Note: the PDK is modified. The flow below ran on IHP SG13G2 with a modified .lib file, in which the cells' delays, pin capacitances and power were randomly rescaled. The results are therefore not those of the original IHP SG13G2. The other PDK files (.lef, .gds, wire RC) are unchanged.

### src/rtl/tick_pkg.sv
// Shared constants and helpers for the watch timebase generators.
package tick_pkg;

  localparam int unsigned CLK_HZ   = 100_000_000;
  localparam int unsigned DIV_MIN  = 2;
  localparam int unsigned DIV_1HZ  = CLK_HZ;
  localparam int unsigned DIV_2HZ  = CLK_HZ / 2;
  localparam int unsigned DIV_1KHZ = CLK_HZ / 1000;

  typedef enum logic {
    IDLE    = 1'b0,
    PENDING = 1'b1
  } pend_e;

  // A divisor below 2 would leave no room for a wrap, so it is raised to 2.
  function automatic logic [31:0] div_clamp(input logic [31:0] v);
    return (v < DIV_MIN) ? DIV_MIN : v;
  endfunction

endpackage

### src/rtl/tick_gen.sv
// Reloadable clock-enable timebase: one-cycle tick per divisor period.
// Optional square-wave output enabled by defining TICK_GEN_SQ_EN.
module tick_gen
  import tick_pkg::*;
#(
  parameter int unsigned CNT_W       = 27,
  parameter int unsigned DIV_DEFAULT = DIV_1HZ
) (
  input  logic             clk,
  input  logic             rst_n,
  input  logic             en,
  input  logic             div_load,
  input  logic [CNT_W-1:0] div_val,
  output logic             div_ack,
  output logic             tick,
  output logic [CNT_W-1:0] cnt
`ifdef TICK_GEN_SQ_EN
  ,
  output logic             sq
`endif
);

  localparam logic [CNT_W-1:0] DIV_RST = CNT_W'(div_clamp(32'(DIV_DEFAULT)));

  logic [CNT_W-1:0] cnt_q, cnt_d;
  logic [CNT_W-1:0] div_act_q, div_act_d;
  logic [CNT_W-1:0] div_shd_q, div_shd_d;
  pend_e            pend_q, pend_d;
  logic             tick_q, tick_d;
  logic             ack_q, ack_d;
  logic             wrap;
  logic             apply;

  assign wrap = (cnt_q == (div_act_q - CNT_W'(1)));

  always_comb begin
    cnt_d     = cnt_q;
    div_act_d = div_act_q;
    div_shd_d = div_shd_q;
    pend_d    = pend_q;
    tick_d    = 1'b0;
    ack_d     = 1'b0;
    apply     = 1'b0;

    if (en) begin
      if (wrap) begin
        cnt_d  = '0;
        tick_d = 1'b1;
        apply  = (pend_q == PENDING);
      end else begin
        cnt_d = cnt_q + CNT_W'(1);
      end
    end else if (pend_q == PENDING) begin
      // While frozen there is no period in flight, so the swap is immediate.
      cnt_d = '0;
      apply = 1'b1;
    end

    if (apply) begin
      div_act_d = div_shd_q;
      ack_d     = 1'b1;
      pend_d    = IDLE;
    end

    // A fresh load always wins over the apply-clear and targets the next wrap.
    if (div_load) begin
      div_shd_d = CNT_W'(div_clamp(32'(div_val)));
      pend_d    = PENDING;
    end
  end

  always_ff @(posedge clk) begin
    if (!rst_n) begin
      cnt_q     <= '0;
      div_act_q <= DIV_RST;
      div_shd_q <= DIV_RST;
      pend_q    <= IDLE;
      tick_q    <= 1'b0;
      ack_q     <= 1'b0;
    end else begin
      cnt_q     <= cnt_d;
      div_act_q <= div_act_d;
      div_shd_q <= div_shd_d;
      pend_q    <= pend_d;
      tick_q    <= tick_d;
      ack_q     <= ack_d;
    end
  end

  assign cnt     = cnt_q;
  assign tick    = tick_q;
  assign div_ack = ack_q;

`ifdef TICK_GEN_SQ_EN
  logic sq_q, sq_d;

  // Tracks the next count so the wave stays aligned with cnt.
  assign sq_d = (cnt_d < (div_act_d >> 1));

  always_ff @(posedge clk) begin
    if (!rst_n) begin
      sq_q <= 1'b1;
    end else begin
      sq_q <= sq_d;
    end
  end

  assign sq = sq_q;
`endif

endmodule

### config.mk
export PLATFORM = ihp-sg13g2
export DESIGN_NAME = tick_gen
export DESIGN_NICKNAME = d
export VERILOG_FILES = /design/src/rtl/tick_pkg.sv /design/src/rtl/tick_gen.sv
export SDC_FILE = /design/constraint.sdc
export NUM_CORES = 1
export LEC_CHECK = 0
export BUFFER_PORTS_ARGS = -buffer_cell sg13g2_buf_2
export CAP_MARGIN = 20
export CORE_MARGIN = 24
export CORE_UTILIZATION = 32
export CTS_BUF_LIST = sg13g2_buf_4 sg13g2_buf_8
export DETAILED_ROUTE_END_ITERATION = 12
export GPL_ROUTABILITY_DRIVEN = 0
export GPL_TIMING_DRIVEN = 0
export LIB_FILES = /design/modified/sg13g2_stdcell_typ_1p20V_25C.lib
export PLACE_DENSITY = 0.6
export SYNTH_ARGS = -nofsm -noshare
export SYNTH_HDL_FRONTEND = slang
export SYNTH_SLANG_ARGS = --single-unit
export TNS_END_PERCENT = 100
### constraint.sdc
create_clock -name clk -period 2.7 [get_ports clk]
set_input_delay 0.27 -clock clk [delete_from_list [all_inputs] [get_ports clk]]
set_output_delay 0.27 -clock clk [all_outputs]
set_load 0.01 [all_outputs]
### ihp-sg13g2_excerpts/config.mk
# Some lines of ihp-sg13g2/config.mk
# The design's config.mk overrides what is set with ?=.
export DONT_USE_CELLS += \
sg13g2_lgcp_1 \
sg13g2_sighold \
sg13g2_slgcp_1 \
sg13g2_dfrbp_2
export IO_PLACER_V ?= Metal2
export IO_PLACER_H ?= Metal3
export CORE_MARGIN ?= 17.5
export PLACE_DENSITY ?= 0.65
export MIN_ROUTING_LAYER    ?= Metal2
export MAX_ROUTING_LAYER    ?= Metal5
### ihp-sg13g2_excerpts/tech.lef
# Some lines of ihp-sg13g2/lef/sg13g2_tech.lef
LAYER Metal1
  TYPE ROUTING ;
  DIRECTION HORIZONTAL ;
  PITCH 0.42 ;
  WIDTH 0.16 ;
END Metal1
LAYER Metal2
  TYPE ROUTING ;
  DIRECTION VERTICAL ;
  PITCH 0.48 ;
  WIDTH 0.20 ;
END Metal2
LAYER Metal3
  TYPE ROUTING ;
  DIRECTION HORIZONTAL ;
  PITCH 0.42 ;
  WIDTH 0.20 ;
END Metal3
LAYER Metal4
  TYPE ROUTING ;
  DIRECTION VERTICAL ;
  PITCH 0.48 ;
  WIDTH 0.20 ;
END Metal4
LAYER Metal5
  TYPE ROUTING ;
  DIRECTION HORIZONTAL ;
  PITCH 0.42 ;
  WIDTH 0.20 ;
END Metal5
# Some lines of ihp-sg13g2/lef/sg13g2_stdcell.lef
SITE CoreSite
  CLASS CORE ;
  SIZE 0.48 BY 3.78 ;
END CoreSite
### ihp-sg13g2_excerpts/setRC.tcl
# Some lines of ihp-sg13g2/setRC.tcl
# Resistance in kohm and capacitance in pF, per um of wire. Final timing uses extracted values instead.
set_layer_rc -layer Metal2 -resistance 2.53519E-03 -capacitance 1.69121E-04
set_layer_rc -layer Metal3 -resistance 1.54329E-03 -capacitance 1.82832E-04
set_layer_rc -layer Metal4 -resistance 6.31424E-04 -capacitance 1.66454E-04
set_layer_rc -layer Metal5 -resistance 6.84051E-04 -capacitance 8.57431E-05
set_wire_rc -signal -resistance 2.07259E-03 -capacitance 1.73072E-04
set_wire_rc -clock -resistance 2.48603E-03 -capacitance 1.44812E-04
### ihp-sg13g2_excerpts/modified/cells.lib
/* Modified .lib (not the original IHP SG13G2 values) */
/* Excerpt of the modified library that the flow read. It holds, for a selection of cell families,
   the type with the most total area after synthesis (run 1). It also covers part of the worst setup
   path after synthesis (run 1). Some of that path's arcs have their delay table, with only the
   index points near the path's slews and loads. Where several tables fit an arc's edges, the
   slowest sets its delay; tables that set no delay on this path are left out. The other tables are
   samples, cut to their first index points. Other cells, attributes and tables are omitted. */
/* /design/modified/sg13g2_stdcell_typ_1p20V_25C.lib (modified) */
library (sg13g2_stdcell_typ_1p20V_25C) {
  delay_model : table_lookup;
  capacitive_load_unit (1,pf);
  leakage_power_unit : "1pW";
  time_unit : "1ns";
  voltage_unit : "1V";
  input_threshold_pct_fall : 50;
  input_threshold_pct_rise : 50;
  nom_voltage : 1.2;
  output_threshold_pct_fall : 50;
  output_threshold_pct_rise : 50;
  slew_lower_threshold_pct_fall : 20;
  slew_lower_threshold_pct_rise : 20;
  slew_upper_threshold_pct_fall : 80;
  slew_upper_threshold_pct_rise : 80;
  power_lut_template (POWER_7x7ds1) {
    variable_1 : input_transition_time;
    variable_2 : total_output_net_capacitance;
  }
  lu_table_template (TIMING_DELAY_7x7ds1) {
    variable_1 : input_net_transition;
    variable_2 : total_output_net_capacitance;
  }
  power_lut_template (passive_POWER_7x1ds1) {
    variable_1 : input_transition_time;
  }
  cell (sg13g2_a21oi_1) {
    area : 9.072;
    cell_leakage_power : 88.1473;
    pin (Y) {
      direction : "output";
      function : "!((A1*A2)+B1)";
      timing () {
        related_pin : "A1";
        timing_sense : negative_unate;
        timing_type : combinational;
        cell_rise (TIMING_DELAY_7x7ds1) {
          index_1 ("0.0186, 0.0966, 0.174");
          index_2 ("0.001, 0.0234");
          values ( \
            "0.0572304, 0.218018", \
            "0.0886303, 0.257618", \
            "0.105819, 0.290911" \
          );
        }
      }
    }
    pin (A1) {
      direction : "input";
      capacitance : 0.00328517;
      rise_capacitance : 0.00325465;
      fall_capacitance : 0.00331569;
    }
    pin (A2) {
      direction : "input";
      capacitance : 0.00332394;
      rise_capacitance : 0.00337444;
      fall_capacitance : 0.00327344;
    }
    pin (B1) {
      direction : "input";
      capacitance : 0.00313734;
      rise_capacitance : 0.00321419;
      fall_capacitance : 0.00306049;
    }
  }
  cell (sg13g2_and2_1) {
    area : 9.072;
    cell_leakage_power : 122.473;
    pin (X) {
      direction : "output";
      function : "(A*B)";
      timing () {
        related_pin : "A";
        timing_sense : positive_unate;
        timing_type : combinational;
        cell_rise (TIMING_DELAY_7x7ds1) {
          index_1 ("0.0186, 0.0966, 0.174");
          index_2 ("0.001, 0.0234, 0.039");
          values ( \
            "0.0490601, 0.0999607, 0.132301", \
            "0.0728805, 0.124501, 0.156785", \
            "0.0885121, 0.140744, 0.173196" \
          );
        }
      }
      internal_power () {
        related_pin : "B";
        rise_power (POWER_7x7ds1) {
          index_1 ("0.0186, 0.0966");
          index_2 ("0.001, 0.0234");
          values ( \
            "0.0104096, 0.0109458", \
            "0.0100812, 0.0105612" \
          );
        }
      }
    }
    pin (A) {
      direction : "input";
      capacitance : 0.0030765;
      rise_capacitance : 0.00307869;
      fall_capacitance : 0.0030743;
    }
    pin (B) {
      direction : "input";
      capacitance : 0.00306871;
      rise_capacitance : 0.00313329;
      fall_capacitance : 0.00300412;
    }
  }
  cell (sg13g2_buf_1) {
    area : 7.2576;
    cell_leakage_power : 142.309;
    pin (X) {
      direction : "output";
      function : "A";
    }
    pin (A) {
      direction : "input";
      capacitance : 0.00210495;
      rise_capacitance : 0.00213224;
      fall_capacitance : 0.00207767;
    }
  }
  cell (sg13g2_buf_4) {
    area : 14.5152;
    pin (X) {
      direction : "output";
      function : "A";
      timing () {
        related_pin : "A";
        timing_sense : positive_unate;
        timing_type : combinational;
        cell_rise (TIMING_DELAY_7x7ds1) {
          index_1 ("0.0186, 0.0966");
          index_2 ("0.001, 0.0936, 0.156");
          values ( \
            "0.0545643, 0.112783, 0.14668", \
            "0.0866727, 0.145803, 0.179523" \
          );
        }
      }
    }
    pin (A) {
      direction : "input";
      capacitance : 0.003443;
      rise_capacitance : 0.00358906;
      fall_capacitance : 0.00329695;
    }
  }
  cell (sg13g2_dfrbpq_1) {
    area : 48.9888;
    cell_leakage_power : 556.462;
    pin (Q) {
      direction : "output";
      function : "IQ";
      timing () {
        related_pin : "CLK";
        timing_sense : non_unate;
        timing_type : rising_edge;
        cell_fall (TIMING_DELAY_7x7ds1) {
          index_1 ("0.0186, 0.0966");
          index_2 ("0.001, 0.0234");
          values ( \
            "0.134228, 0.181933", \
            "0.166948, 0.214762" \
          );
        }
      }
    }
    pin (CLK) {
      direction : "input";
      capacitance : 0.00354519;
      rise_capacitance : 0.00380077;
      fall_capacitance : 0.00324701;
      internal_power () {
        rise_power (passive_POWER_7x1ds1) {
          index_1 ("0.0186, 0.0966");
          values ( \
            "0.0129248, 0.0124728" \
          );
        }
      }
    }
    pin (D) {
      direction : "input";
      capacitance : 0.00181711;
      rise_capacitance : 0.0018042;
      fall_capacitance : 0.00183004;
    }
    pin (RESET_B) {
      direction : "input";
      capacitance : 0.00651092;
      rise_capacitance : 0.00652364;
      fall_capacitance : 0.00650033;
    }
    ff (IQ,IQN) {
      clear : "RESET_B'";
      clocked_on : "CLK";
      next_state : "D";
    }
  }
  cell (sg13g2_inv_1) {
    area : 5.4432;
    cell_leakage_power : 51.6626;
    pin (Y) {
      direction : "output";
      function : "!(A)";
      timing () {
        related_pin : "A";
        timing_sense : negative_unate;
        timing_type : combinational;
        cell_rise (TIMING_DELAY_7x7ds1) {
          index_1 ("0.0186, 0.0966");
          index_2 ("0.001, 0.0234");
          values ( \
            "0.0201534, 0.083199", \
            "0.0390367, 0.124831" \
          );
        }
      }
    }
    pin (A) {
      direction : "input";
      capacitance : 0.00295347;
      rise_capacitance : 0.00300678;
      fall_capacitance : 0.00290018;
    }
  }
  cell (sg13g2_mux2_1) {
    area : 18.144;
    cell_leakage_power : 295.607;
    pin (X) {
      direction : "output";
      function : "(!S*A0)+(S*A1)";
      timing () {
        related_pin : "S";
        timing_sense : negative_unate;
        timing_type : combinational;
        when : "(A0 * !A1)";
        cell_fall (TIMING_DELAY_7x7ds1) {
          index_1 ("0.0186, 0.0966");
          index_2 ("0.001, 0.0234");
          values ( \
            "0.124746, 0.184216", \
            "0.154793, 0.214197" \
          );
        }
      }
      internal_power () {
        related_pin : "S";
        rise_power (POWER_7x7ds1) {
          index_1 ("0.0186, 0.0966");
          index_2 ("0.001, 0.0234, 0.039");
          values ( \
            "0.0114367, 0.0119163, 0.0119509", \
            "0.0113216, 0.0117769, 0.0118505" \
          );
        }
      }
    }
    pin (A0) {
      direction : "input";
      capacitance : 0.00314202;
      rise_capacitance : 0.00319;
      fall_capacitance : 0.00309403;
    }
    pin (A1) {
      direction : "input";
      capacitance : 0.00325961;
      rise_capacitance : 0.0033074;
      fall_capacitance : 0.00321182;
    }
    pin (S) {
      direction : "input";
      capacitance : 0.00570685;
      rise_capacitance : 0.00575915;
      fall_capacitance : 0.00565455;
    }
  }
  cell (sg13g2_nand2b_1) {
    area : 9.072;
    cell_leakage_power : 177.493;
    pin (Y) {
      direction : "output";
      function : "!(!A_N*B)";
    }
    pin (A_N) {
      direction : "input";
      capacitance : 0.00230945;
      rise_capacitance : 0.00234026;
      fall_capacitance : 0.00227863;
    }
    pin (B) {
      direction : "input";
      capacitance : 0.00311613;
      rise_capacitance : 0.00323802;
      fall_capacitance : 0.00299425;
    }
  }
  cell (sg13g2_nand4_1) {
    area : 10.8864;
    pin (Y) {
      direction : "output";
      function : "!(A*B*C*D)";
      timing () {
        related_pin : "D";
        timing_sense : negative_unate;
        timing_type : combinational;
        cell_fall (TIMING_DELAY_7x7ds1) {
          index_1 ("0.174, 0.3294, 0.6408, 1.263");
          index_2 ("0.001, 0.0234");
          values ( \
            "0.122705, 0.304033", \
            "0.147915, 0.343395", \
            "0.182005, 0.409706", \
            "0.221861, 0.515597" \
          );
        }
      }
    }
    pin (A) {
      direction : "input";
      capacitance : 0.00295716;
      rise_capacitance : 0.00298954;
      fall_capacitance : 0.00292477;
    }
    pin (B) {
      direction : "input";
      capacitance : 0.00310065;
      rise_capacitance : 0.00320019;
      fall_capacitance : 0.0030011;
    }
    pin (C) {
      direction : "input";
      capacitance : 0.00311994;
      rise_capacitance : 0.00323257;
      fall_capacitance : 0.00300731;
    }
    pin (D) {
      direction : "input";
      capacitance : 0.00308932;
      rise_capacitance : 0.00321491;
      fall_capacitance : 0.00296374;
    }
  }
  cell (sg13g2_nor3_2) {
    area : 16.3296;
    cell_leakage_power : 235.852;
    pin (Y) {
      direction : "output";
      function : "!(A+B+C)";
    }
    pin (A) {
      direction : "input";
      capacitance : 0.00702682;
      rise_capacitance : 0.00694657;
      fall_capacitance : 0.00710707;
    }
    pin (B) {
      direction : "input";
      capacitance : 0.0070172;
      rise_capacitance : 0.00701518;
      fall_capacitance : 0.0070192;
    }
    pin (C) {
      direction : "input";
      capacitance : 0.00679766;
      rise_capacitance : 0.00700664;
      fall_capacitance : 0.00658866;
    }
  }
  cell (sg13g2_nor4_1) {
    area : 10.8864;
    pin (Y) {
      direction : "output";
      function : "!(A+B+C+D)";
      timing () {
        related_pin : "B";
        timing_sense : negative_unate;
        timing_type : combinational;
        cell_rise (TIMING_DELAY_7x7ds1) {
          index_1 ("0.0186, 0.0966, 0.174");
          index_2 ("0.001, 0.0234");
          values ( \
            "0.148704, 0.506273", \
            "0.182287, 0.541503", \
            "0.204745, 0.569649" \
          );
        }
      }
    }
    pin (A) {
      direction : "input";
      capacitance : 0.00364383;
      rise_capacitance : 0.00360193;
      fall_capacitance : 0.00368573;
    }
    pin (B) {
      direction : "input";
      capacitance : 0.00366366;
      rise_capacitance : 0.00365252;
      fall_capacitance : 0.00367479;
    }
    pin (C) {
      direction : "input";
      capacitance : 0.00362624;
      rise_capacitance : 0.00364313;
      fall_capacitance : 0.00360935;
    }
    pin (D) {
      direction : "input";
      capacitance : 0.00345576;
      rise_capacitance : 0.00356784;
      fall_capacitance : 0.00334369;
    }
  }
  cell (sg13g2_o21ai_1) {
    area : 9.072;
    cell_leakage_power : 184.894;
    pin (Y) {
      direction : "output";
      function : "!((A1+A2)*B1)";
      timing () {
        related_pin : "B1";
        timing_sense : negative_unate;
        timing_type : combinational;
        when : "(!A1 * A2)";
        cell_rise (TIMING_DELAY_7x7ds1) {
          index_1 ("0.0186, 0.0966");
          index_2 ("0.001, 0.0234");
          values ( \
            "0.0267355, 0.10594", \
            "0.0509918, 0.150201" \
          );
        }
      }
    }
    pin (A1) {
      direction : "input";
      capacitance : 0.00364127;
      rise_capacitance : 0.00374131;
      fall_capacitance : 0.00354123;
    }
    pin (A2) {
      direction : "input";
      capacitance : 0.00360785;
      rise_capacitance : 0.00380974;
      fall_capacitance : 0.00340595;
    }
    pin (B1) {
      direction : "input";
      capacitance : 0.0034664;
      rise_capacitance : 0.00356359;
      fall_capacitance : 0.00336921;
    }
  }
  cell (sg13g2_or3_1) {
    area : 12.7008;
    cell_leakage_power : 153.623;
    pin (X) {
      direction : "output";
      function : "(A+B+C)";
    }
    pin (A) {
      direction : "input";
      capacitance : 0.00274988;
      rise_capacitance : 0.0027611;
      fall_capacitance : 0.00273868;
    }
    pin (B) {
      direction : "input";
      capacitance : 0.00267929;
      rise_capacitance : 0.00271824;
      fall_capacitance : 0.00264033;
    }
    pin (C) {
      direction : "input";
      capacitance : 0.00254726;
      rise_capacitance : 0.00264935;
      fall_capacitance : 0.00244519;
    }
  }
  cell (sg13g2_or4_1) {
    area : 14.5152;
    pin (X) {
      direction : "output";
      function : "(A+B+C+D)";
      timing () {
        related_pin : "B";
        timing_sense : positive_unate;
        timing_type : combinational;
        cell_fall (TIMING_DELAY_7x7ds1) {
          index_1 ("0.0186, 0.0966");
          index_2 ("0.001, 0.0234");
          values ( \
            "0.172259, 0.254845", \
            "0.197458, 0.280194" \
          );
        }
      }
    }
    pin (A) {
      direction : "input";
      capacitance : 0.00274312;
      rise_capacitance : 0.00275708;
      fall_capacitance : 0.00272916;
    }
    pin (B) {
      direction : "input";
      capacitance : 0.00264698;
      rise_capacitance : 0.00268419;
      fall_capacitance : 0.00260978;
    }
    pin (C) {
      direction : "input";
      capacitance : 0.00261225;
      rise_capacitance : 0.00266629;
      fall_capacitance : 0.00255823;
    }
    pin (D) {
      direction : "input";
      capacitance : 0.00252523;
      rise_capacitance : 0.00263576;
      fall_capacitance : 0.00241469;
    }
  }
  cell (sg13g2_tiehi) {
    area : 7.2576;
    cell_leakage_power : 48.7755;
    pin (L_HI) {
      direction : "output";
      function : "1";
    }
  }
  cell (sg13g2_xnor2_1) {
    area : 14.5152;
    cell_leakage_power : 167.5;
    pin (Y) {
      direction : "output";
      function : "!(A^B)";
      timing () {
        related_pin : "A";
        timing_sense : non_unate;
        timing_type : combinational;
        cell_rise (TIMING_DELAY_7x7ds1) {
          index_1 ("0.0186, 0.0966, 0.174");
          index_2 ("0.001, 0.0234");
          values ( \
            "0.042429, 0.145404", \
            "0.0639115, 0.170495", \
            "0.0772568, 0.192166" \
          );
        }
      }
    }
    pin (A) {
      direction : "input";
      capacitance : 0.00674615;
      rise_capacitance : 0.00678598;
      fall_capacitance : 0.00670632;
    }
    pin (B) {
      direction : "input";
      capacitance : 0.00610597;
      rise_capacitance : 0.00613153;
      fall_capacitance : 0.00608041;
    }
  }
}
(results with the modified .lib)
-- Yosys cells after proc, flatten, opt, wreduce, memory -nomap -nowiden
Cells that the tools add are included.
- $add $sub $neg: 2
- order comparisons: 1
- eq/ne operators: 1
- multiplexer cells: 11
- reduce and logical (&&, ||, !) cells: 3
- operators with widths (kind ; count):
    $mux W27 ; 4
    $add A27 B1 Y27 const B ; 1
    $eq A27 B27 Y1 ; 1
    $lt A27 B2 Y1 const B ; 1
    $sub A27 B1 Y27 const B ; 1
    $mux W1 ; 7
    $reduce_bool A2 Y1 ; 2
    $reduce_and A2 Y1 ; 1
- register bits after elaboration: 84
- input bits: 31
- output and inout port bits: 29
- logic and storage cells: 24

-- Logic depth before layout (Yosys ltp)
Gate-level depths: netlist (run 1).
- word-level depth: 6
- mapped depth: 13
- depth with buffers taken out: 8

-- Worst setup path before layout (run 1)
Ideal clock, no wire load.
- path kind: reg2reg
- from: reg div_act_q[4]
- to: reg div_act_q[8]
- library setup time: 0.105 ns
- arrival time: 2.015 ns
- data required time: 2.595 ns
- setup slack: 0.579 ns
- stages on the path, launching flop included: 13
- path buffers: 4
- cells stage by stage: dfrbpq_1 buf_16 nor4_2 nand4_1 buf_4 nor4_1 nor4_1 or4_1 or4_1 o21ai_1 buf_4 buf_8 mux2_1
- cells in the longest elaborated chain, start to end: 4
- ends and longest elaborated chain (element ; RTL line ; source):
    from (decl) ; tick_gen.sv:26 ; logic [CNT_W-1:0] div_act_q, div_act_d;
    from (signal assigned) ; tick_gen.sv:82 ; div_act_q <= div_act_d;
    $sub A27 B1 Y27 ; tick_gen.sv:34 ; assign wrap = (cnt_q == (div_act_q - CNT_W'(1)));
    $eq A27 B27 Y1 ; tick_gen.sv:34 ;
    $mux W1 ; tick_gen.sv:46 ; if (wrap) begin
    $mux W1 ; tick_gen.sv:45 ; if (en) begin
Every way passes these cells.
A chain may end at the register's enable or synchronous reset.

-- Worst setup path in the final report (run 1)
- from: reg div_act_q[4]
- to: reg cnt_q[2] (netlist: cnt[2])
- cells in the longest elaborated chain, start to end: 4
- ends and longest elaborated chain (element ; RTL line ; source):
    $sub A27 B1 Y27 ; tick_gen.sv:34 ;
    $eq A27 B27 Y1 ; tick_gen.sv:34 ;
    $mux W27 ; tick_gen.sv:46 ;
    $mux W27 ; tick_gen.sv:45 ;
    to (signal assigned) ; tick_gen.sv:81 ; cnt_q <= cnt_d;
    to (decl) ; tick_gen.sv:25 ; logic [CNT_W-1:0] cnt_q, cnt_d;
Every way passes these cells.

-- Use of the excerpt's cells after synthesis (run 1)
- instances and area (cell type ; count ; area (um2)):
    dfrbpq_1 ; 84 ; 4115.1
    mux2_1 ; 42 ; 762.0
    and2_1 ; 53 ; 480.8
    xnor2_1 ; 27 ; 391.9
    nor3_2 ; 19 ; 310.3
    buf_1 ; 40 ; 290.3
    nand2b_1 ; 30 ; 272.2
    nor4_1 ; 18 ; 196.0
    a21oi_1 ; 14 ; 127.0
    or3_1 ; 10 ; 127.0
    nand4_1 ; 11 ; 119.8
    o21ai_1 ; 13 ; 117.9
    inv_1 ; 12 ; 65.3
    buf_4 ; 3 ; 43.5
    or4_1 ; 3 ; 43.5
    tiehi ; 1 ; 7.3
    types not in the excerpt (18) ; 170 ; 1790.7
    all cells ; 550 ; 9260.5

-- Worst setup path after synthesis (run 1), arc by arc
Ideal clock, no wire load.
- path kind: reg2reg
- launch clock arrival: 0.0000 ns
- arc by arc (cell type ; arc ; edge in and out ; input slew (ns) ; output load (pF) ; cell delay (ns)):
    dfrbpq_1 ; CLK->Q ; rise->fall ; 0.0000 ; 0.0156 ; 0.1575
    buf_16 ; A->X ; fall->fall ; 0.0490 ; 0.0337 ; 0.0642
    nor4_2 ; A->Y ; fall->rise ; 0.0179 ; 0.0322 ; 0.4001
    nand4_1 ; D->Y ; rise->fall ; 0.4367 ; 0.0033 ; 0.1808
    buf_4 ; A->X ; fall->fall ; 0.1048 ; 0.0259 ; 0.0924
    nor4_1 ; B->Y ; fall->rise ; 0.0286 ; 0.0036 ; 0.1954
    nor4_1 ; B->Y ; rise->fall ; 0.1799 ; 0.0026 ; 0.1201
    or4_1 ; B->X ; fall->fall ; 0.0758 ; 0.0129 ; 0.2348
    or4_1 ; B->X ; fall->fall ; 0.0701 ; 0.0034 ; 0.1976
    o21ai_1 ; B1->Y ; fall->rise ; 0.0418 ; 0.0036 ; 0.0438
    buf_4 ; A->X ; rise->rise ; 0.0828 ; 0.0623 ; 0.1200
    buf_8 ; A->X ; rise->rise ; 0.0604 ; 0.0576 ; 0.0758
    mux2_1 ; S->X ; rise->fall ; 0.0333 ; 0.0018 ; 0.1326
- arrival time: 2.0153 ns
- data required time: 2.5947 ns
- setup slack: 0.5794 ns

(results with the modified .lib)
==> results by group, run 1 <==
Floorplan
  – Die ar.: 47570 um^2
  – Die Ht: ~220 um
  – Row cnt: 44
  – Number of well taps: 0
  – Boundary Pins: 60
  – Initial Util: 0.3277
  – Die W: approximately 220 um
  – Core area: between 20000 and 30000 um^2

Timing
  – Clock skew: approximately 2.9 ps
  – Slew Limit Fails: 0
  – Tcrit/Tclk final: 0.9179
  – Slew headroom: 0.7040
  – Hold violation total from the final report: 0
  – FMAX: slightly above 400 MHz
  – RSZ-0062 raised after global routing: false
  – Worst slew pin tran: 742.1 ps
  – Period minus WS final: around 2500 ps
  – Setup TNS: 0 ps
  – Setup violators final: 0
  – Max-fanout violation count: 1

Synth
  – Area leader, netlist: dfrbpq_1
  – Ys Warns: 1
  – Top cell type's share of synthesized area: 0.4444
  – Seq/Total Area, Yosys: 0.4444
  – Cell count after synthesis: 550
  – Most frequent cell after synthesis: dfrbpq_1
  – Distinct cell type count after synthesis: 34
  – Synth Register Bits: 84
  – Post-Syn Area: 9261 um^2
  – Synth cell count leaders: 84 x dfrbpq_1, 53 x and2_1, 42 x mux2_1, 40 x buf_1, 36 x nand2_1
  – Post-Syn Area per Cell: ~17 um^2
  – Top FF cell, synth: dfrbpq_1
  – Area contributors post-synth: dfrbpq_1 44%, mux2_1 8.2%, and2_1 5.2%, xnor2_1 4.2%, xor2_1 3.4%

CTS
  – Clock slew at reported path FFs: approximately 30 ps
  – H-tree levels: 4
  – Hold_buf cts: 0
  – CTS Root Cell: buf_8
  – Largest buffer count on any clock path: 2
  – CTS tree: built
  – Clock sink total: 84
  – CTS buffer count: 17
  – Clock Latency Late Sink: around 170 ps

Placement
  – Port bufs: 58
  – DP Area: about 11000 um^2
  – Dpl hpwl: approximately 14000 um

Global route
  – Global-route wire length before repair: approximately 28000 um
  – Vias in the first global route: around 4.2k
  – Tot GR Track Use: 0.05172
  – Largest net degree at the start of global routing: 17
  – Initial antenna violation count: 0
  – Final global-route overflow total: 0

Min path
  – Hold Path Class: in2reg

Outcome
  – Failing checks: fanout limit
  – Outcome: finished with violations

Routing
  – TritonRoute pass-1 iters: 4
  – Drc violations: 0
  – Starting DRT DRC Count: 221
  – Vias per inst: approximately 5.4
  – DR WL/cell: 23.86 um
  – Routed Wire Length: between 15000 and 20000 um
  – DRT antenna net count: 0
  – Vias: around 4k

Layout
  – # fillers: ~1.8k
  – Post-route cell area: 11210 um^2
  – Syn-to-layout area delta: 21.06%
  – Area used by multi-input combinational logic: ~4600 um^2
  – Final nets: around 770
  – Register area: between 4000 and 5000 um^2
  – # diodes: 0
  – Ratio of cells with drive above 1 in the final layout: 0.1747

Setup path
  – Max FO, Critical Path: 8
  – CP Capture Type: flip-flop
  – R2r setup slk: between 200 and 250 ps
  – Worst endpoint required time: ~2800 ps
  – CP Data Arrival Time: 2530 ps
  – Critical path class: reg2reg
  – Startpoint Class: flip-flop

Run
  – Max-Cap Viols: 0

Pwr
  – Power density over the cells: 286.6 nW/um^2
  – Peak supply drop: a little under 6 mV
  – Leakage Power: ~980 nW
  – Overall power: roughly 3.2 mW
-- layout make-up --
type	count	share of cell area
buffer	52	0.04548
multi-input combinational	401	0.4086
sequential	84	0.3670
timing repair buffer	88	0.06732
tie	84	0.05438
clock buffer	29	0.05130
inverter	12	0.005826
-- worst max-delay path, stage by stage, from the launching register on --
cell and delay, ps:
dfrbpq_1 170, buf_16 70, nor4_2 160, buf_2 90, buf_2 100, nand4_1 130, buf_4 100, nor4_1 220
nor4_1 140, or4_1 260, nor4_2 380, and2_2 170, buf_8 60, buf_1 210, nor3_2 120
-- through the flow --
stage	utilization	hold slack (ps)	instances	setup WS, ps
2_1_floorplan	-	261.8	633	579.4
3_3_place_gp	0.3676	277.3	691	229.2
3_5_place_dp	0.3735	277.8	714	-174.7
4_1_cts	0.3951	247.4	745	6.102
5_1_grt	0.3967	259.5	750	6.052
6_report	0.3967	273.5	750	221.7
-- sequential cells by signal, summed over array words and instances, names as in the netlist --
| signal | flops |
|---|---|
| tick | 1 |
| div_act_q | 27 |
| pend_q | 1 |
| cnt | 27 |
| div_shd_q | 27 |
| div_ack | 1 |
-- final timing paths --
check	from	endpoint	cells past startpoint
setup / recovery	div_act_q[4]	cnt[2]	14
hold / removal	div_val[1]	div_shd_q[1]	3
setup reg to reg	div_act_q[4]	cnt[2]	14
hold reg to reg	div_shd_q[24]	div_shd_q[24]	2
-- where the power goes --
part	internal (mW)	switching, mW	total [mW]
Clock	0.590	0.376	0.966
Combinational	0.122	0.118	0.240
Sequential	1.99	0.0175	2.01
Total	2.70	0.511	3.21
-- cells in the final DEF, fill, tap and decap left out --
master / n
dfrbpq_1: 84
tiehi: 84
buf_2: 68
buf_1: 64
and2_1: 53
mux2_1: 42
nand2_1: 36
nand2b_1: 30
nand3_1: 30
xnor2_1: 27
xor2_1: 22
buf_8: 21
nor3_2: 20
nor2_1: 17
nor4_1: 17
buf_4: 15
a21oi_1: 14
o21ai_1: 13
inv_1: 12
nor3_1: 12
nand4_1: 11
or3_1: 10
nor2b_1: 8
and3_1: 7
or2_1: 7
nand3b_1: 5
nor4_2: 4
a22oi_1: 4
and4_1: 4
or4_1: 3
a221oi_1: 3
buf_16: 1
and2_2: 1
nor2_2: 1
-- timing repair --
| item | CTS | global route |
|---|---|---|
| endpoints found under the hold margin | 0 | 0 |
| endpoints found under the setup margin | 32 | 32 |
| gates resized for setup | 2 | 3 |
| pin swaps | 2 | 5 |
| setup buffers | 2 | 5 |
-- metal layers --
layer   up-vias  global-route usage  routed length, um
Metal1     2248                   -                  -
Metal2     1749              0.1231               9292
Metal3       34             0.08648               8319
Metal4        0            0.001103                283
Metal5        -                   0                  0
-- cells by family (layout without fill, tap and decap cells) --
| group | after synthesis | in the layout | share of synthesized area |
|---|---|---|---|
| AO/OA/AOI/OAI | 34 | 34 | 0.03584 |
| XOR/XNOR | 49 | 49 | 0.07680 |
| buffers and inverters | 64 | 181 | 0.06211 |
| multiplexers | 42 | 42 | 0.08229 |
| flip-flops | 84 | 84 | 0.4444 |
| AND/OR/NAND/NOR | 276 | 276 | 0.2978 |
| other | 1 | 84 | 0.0007837 |
Note: power is estimated with default switching activity, not from simulation.
==> run 2, diff against run 1 <==
GPL_TIMING_DRIVEN = not set   (was 0)
(results with the modified .lib)
==> results by group, run 2 (synthesis results as in run 1) <==
Setup path
  – Startpoint Class: flip-flop
  – Critical path buffers and inverters: 4
  – Critical path class: reg2reg
  – CP Capture Type: flip-flop
  – Cell family with most CP delay: simple AND/OR/NAND/NOR gates
  – Worst endpoint required time: between 2000 and 3000 ps
  – R2r setup slk: between 200 and 300 ps
  – CP max-delay cell: nor4_1
  – CP Data Arrival Time: 2460 ps
  – CP cell instances: nor4_1 -> buf_2 -> buf_1 -> nand4_1 -> nor4_1 -> nor4_1 -> or4_1 -> nor4_2 -> buf_1 -> and2_2 -> buf_1 -> nor3_2
  – Crit-path max cell delay: 260 ps
  – Max FO, Critical Path: 8

Timing
  – Max-fanout violation count: 1
  – Slew Limit Fails: 0
  – Worst slew pin tran: around 370 ps
  – RSZ-0062 raised after global routing: false
  – FMAX: 414.7 MHz
  – Setup TNS: 0 ps
  – Period minus WS final: between 2000 and 2500 ps
  – Hold violation total from the final report: 0
  – Slew headroom: 0.8529
  – Clock skew: ~9.4 ps
  – Setup violators final: 0
  – Tcrit/Tclk final: 0.8930

Pwr
  – NetSw: around 0.50 mW
  – Leakage Power: approximately 1000 nW
  – Int Pwr: around 2.7 mW
  – Comb power frac: 0.068
  – Flop pwr share: 0.631
  – Power density over the cells: just under 300 nW/um^2
  – Overall power: 3.192 mW
  – Clock power share: 0.302
  – Peak supply drop: about 3.2 mV
  – Switching fraction of total power: 0.1573

Layout
  – Final nets: approximately 730
  – Final Non-Filler Cells: around 710
  – # fillers: approximately 1.8k
  – Ratio of cells with drive above 1 in the final layout: 0.1638
  – # diodes: 0
  – Most frequent cells in the layout: 84 x dfrbpq_1, 84 x tiehi, 62 x buf_2, 53 x and2_1, 42 x mux2_1
  – Register area: 4115 um^2
  – Area used by multi-input combinational logic: about 4600 um^2
  – Syn-to-layout area delta: 16.18%

Placement
  – Dpl hpwl: 13850 um
  – Port bufs: just under 60
  – Post-placement cell count: 677

Floorplan
  – Row cnt: 44
  – Initial Util: 0.3277
  – Die Ht: approximately 220 um
  – Die W: 218.1 um
  – Die ar.: approximately 48000 um^2
  – Boundary Pins: 60
  – Number of well taps: 0
  – Core area: around 28000 um^2

Global route
  – Largest net degree at the start of global routing: 17
  – Global-route wire length before repair: approximately 27000 um
  – Initial antenna violation count: 0
  – Final global-route overflow total: 0
  – Tot GR Track Use: 0.04931
  – Vias in the first global route: 4166

Outcome
  – Outcome: finished with violations
  – Failing checks: fanout limit

CTS
  – H-tree levels: 4
  – Largest buffer count on any clock path: 2
  – Post-CTS setup buffer count: 0
  – Clock Latency Late Sink: ~170 ps
  – CTS tree: built
  – Post-CTS resize count: 0
  – CTS Root Cell: buf_8
  – Hold_buf cts: 0
  – Clock slew at reported path FFs: 20 ps
  – CTS buffer count: 17
  – Clock sink total: between 80 and 90

Routing
  – Drc violations: 0
  – TritonRoute pass-1 iters: 4
  – Routed Wire Length: between 15000 and 20000 um
  – DRT antenna net count: 0
  – Starting DRT DRC Count: between 100 and 150
  – Vias: roughly 3.9k
  – Vias per inst: approximately 5.5
  – DR WL/cell: around 24 um

Min path
  – Hold Path Class: in2reg

Run
  – Max-Cap Viols: 0
[run 2: worst min-delay path, delay by kind of cell]
kind	cells	cell delay, ps
compound gates	1	60
buf+inv	2	80
[run 2: per-stage QoR]
step | hold WS [ps] | instance area, um^2 | utilization | setup WS, ps
floorplan | 261.8 | 9863 | - | 579.4
global placement | 275.1 | 10170 | 0.3598 | 315.0
detailed placement | 277.1 | 10170 | 0.3598 | 221.9
CTS | 255.3 | 10740 | 0.3801 | 210.1
global route | 242.5 | 10760 | 0.3807 | 22.55
finish | 272.0 | 10760 | 0.3807 | 288.9
[run 2: cell type report]
type,count,area share
Inverter,12,0.006071
Clock buffer,29,0.05346
Multi-Input combinational cell,401,0.4241
Tie cell,84,0.05666
Sequential cell,84,0.3825
Timing Repair Buffer,98,0.07723
[run 2: path summary, 6_finish.rpt]
check | start | endpoint | cells after the start
setup / recovery | div_act_q[0] | cnt[8] | 12
hold reg to reg | div_shd_q[22] | div_shd_q[22] | 2
setup reg to reg | div_act_q[0] | cnt[8] | 12
hold / removal | div_val[1] | div_shd_q[1] | 3
[run 2: routing by layer]
layer,track usage,routed length [um],vias up
Metal1,-,-,2158
Metal2,0.1132,8989,1707
Metal3,0.08426,7973,50
Metal4,0.002942,292,0
Metal5,0,0,-
[run 2: power by group through the flow]
stage | logic (mW) | registers [mW] | clock network, mW
after floorplan | 0.178 | 2.01 | 0
after global placement | 0.208 | 2.03 | 0
after detailed placement | 0.212 | 2.03 | 0
after CTS | 0.213 | 2.01 | 0.988
after global routing | 0.237 | 2.02 | 1.04
final | 0.216 | 2.01 | 0.963
==> run 3, diff against run 2 <==
CORE_ASPECT_RATIO = 1.1   (was not set)
(results with the modified .lib)
==> results by group, run 3 (synthesis results as in run 1) <==
Pwr
  – Leakage Power: approximately 990 nW
  – Comb power frac: 0.067
  – Peak supply drop: 5.213 mV
  – Clock power share: 0.302
  – Power density over the cells: 296.2 nW/um^2
  – Flop pwr share: 0.631
  – NetSw: between 0.5 and 0.6 mW
  – Switching fraction of total power: 0.1573
  – Int Pwr: between 2 and 3 mW

Routing
  – Vias: 3923
  – Drc violations: 0
  – Routed Wire Length: around 17000 um
  – Vias per inst: approximately 5.5
  – DRT antenna net count: 0
  – TritonRoute pass-1 iters: 4
  – Starting DRT DRC Count: 188
  – DR WL/cell: ~24 um

Min path
  – Worst hold path cell count: 3
  – Hold_sp: div_val[1]
  – WHS Endpoint: div_shd_q[1]
  – Hold Path Class: in2reg

Timing
  – Clock skew: approximately 6.5 ps
  – Hold violation total from the final report: 0
  – Setup TNS: 0 ps
  – Fin worst setup slack: about 250 ps
  – Slew headroom: 0.8174
  – Worst slew pin tran: roughly 460 ps
  – RSZ-0062 raised after global routing: false
  – Setup violators final: 0
  – Tcrit/Tclk final: 0.9069
  – Slew Limit Fails: 0
  – FMAX: between 400 and 500 MHz
  – Max-fanout violation count: 1
  – Period minus WS final: 2449 ps

Run
  – Max-Cap Viols: 0

Setup path
  – CP max-delay cell: nor4_1
  – CP Capture Type: flip-flop
  – Worst path depth: 10
  – Crit-path max cell delay: about 290 ps
  – Path depth of the worst reg2reg path: 10
  – R2R Path End: div_act_q[8]
  – Critical path buffers and inverters: 2
  – Critical path class: reg2reg
  – Startpoint Class: flip-flop
  – Reg2reg start: div_act_q[4]
  – Cell family with most CP delay: simple AND/OR/NAND/NOR gates
  – CP cell instances: nor4_2 -> buf_1 -> nand4_1 -> nor4_1 -> nor4_1 -> or4_1 -> or4_1 -> o21ai_1 -> buf_1 -> mux2_1
  – Max FO, Critical Path: 8
  – Worst endpoint required time: between 2000 and 3000 ps
  – CP Data Arrival Time: about 2500 ps
  – R2r setup slk: around 250 ps

CTS
  – CTS Root Cell: buf_8
  – Clock slew at reported path FFs: 20 ps
  – Post-CTS resize count: 0
  – Largest buffer count on any clock path: 2
  – H-tree levels: 4
  – Clock Latency Late Sink: around 170 ps
  – Clock sink total: 84
  – CTS buffer count: 17
  – CTS tree: built

Layout
  – Final nets: approximately 730
  – Post-route cell area: roughly 11000 um^2
  – Ratio of cells with drive above 1 in the final layout: 0.1603
  – Most frequent cells in the layout: 84 x dfrbpq_1, 84 x tiehi, 61 x buf_2, 53 x and2_1, 42 x mux2_1
  – # diodes: 0
  – Syn-to-layout area delta: 16.32%

Global route
  – Initial antenna violation count: 0
  – Vias in the first global route: 4217
  – Tot GR Track Use: 0.04863
  – Final global-route overflow total: 0
  – Global-route wire length before repair: 26880 um
  – Largest net degree at the start of global routing: 17

Floorplan
  – Initial Util: 0.3292
  – Core area: between 20000 and 30000 um^2
  – Number of well taps: 0
  – Boundary Pins: 60
  – Die Ht: about 230 um
  – Row cnt: 46
  – Die W: ~210 um
  – Die ar.: 47590 um^2

Placement
  – Port bufs: 59
  – DP Area: a little over 10000 um^2
  – Setup WS pre-CTS: ~210 ps
  – Dpl hpwl: about 14000 um

Outcome
  – Failing checks: fanout limit
  – Outcome: finished with violations
==> run 3: cell count changes in the layout (fill, tap and decap cells not counted) <==
cell / change
buf_4: -1
buf_2: -1
buf_1: +5
==> run 3: timing repair <==
action / CTS / global route
hold buffers: 0 / 0
setup buffers: 0 / 3
endpoints found under the setup margin: 0 / 24
==> run 3: layout make-up <==
class | count | area (um^2)
sequential | 84 | 4115
clock buffer | 29 | 575.2
tie | 84 | 609.6
inverter | 12 | 65.32
multi-input combinational | 401 | 4563
timing repair buffer | 101 | 843.7
fill | 1797 | 17350
==> run 3: power groups by stage <==
stage,registers (mW),clock network [mW],logic [mW]
2_1_floorplan,2.01,0,0.178
3_3_place_gp,2.03,0,0.208
3_5_place_dp,2.03,0,0.212
4_1_cts,2.01,0.988,0.213
5_1_grt,2.02,1.03,0.235
6_report,2.01,0.964,0.213
==> run 3: how the worst max path moves through the flow <==
stage / startpoint / slack [ps] / end
3_3_place_gp: div_act_q[11] / 270 / div_act_q[6]
6_report: div_act_q[4] / 250 / div_act_q[8]
4_1_cts: div_act_q[11] / 200 / div_act_q[2]
3_5_place_dp: div_act_q[11] / 210 / div_act_q[3]
2_1_floorplan: div_act_q[4] / 580 / div_act_q[8]
5_1_grt: div_act_q[0] / 30 / div_act_q[8]
==> run 3: stage by stage <==
stage	hold slack, ps	total power, mW	instances	util
after floorplan	261.8	2.192	633	-
after global placement	274.0	2.236	679	0.3617
after detailed placement	285.4	2.240	679	0.3617
after CTS	264.5	3.215	708	0.3821
after global routing	268.1	3.281	711	0.3830
final	280.7	3.191	711	0.3830
==> run 3: tightest hold or removal path: stages <==
cell     delay (ps)
buf_2            50
inv_1            30
a21oi_1          60
==> run 3: per-layer routing <==
layer,vias up,track usage,wire length [um]
Metal1,2161,-,-
Metal2,1674,0.1172,8844
Metal3,85,0.08035,7630
Metal4,3,0.001013,618
Metal5,-,0,20
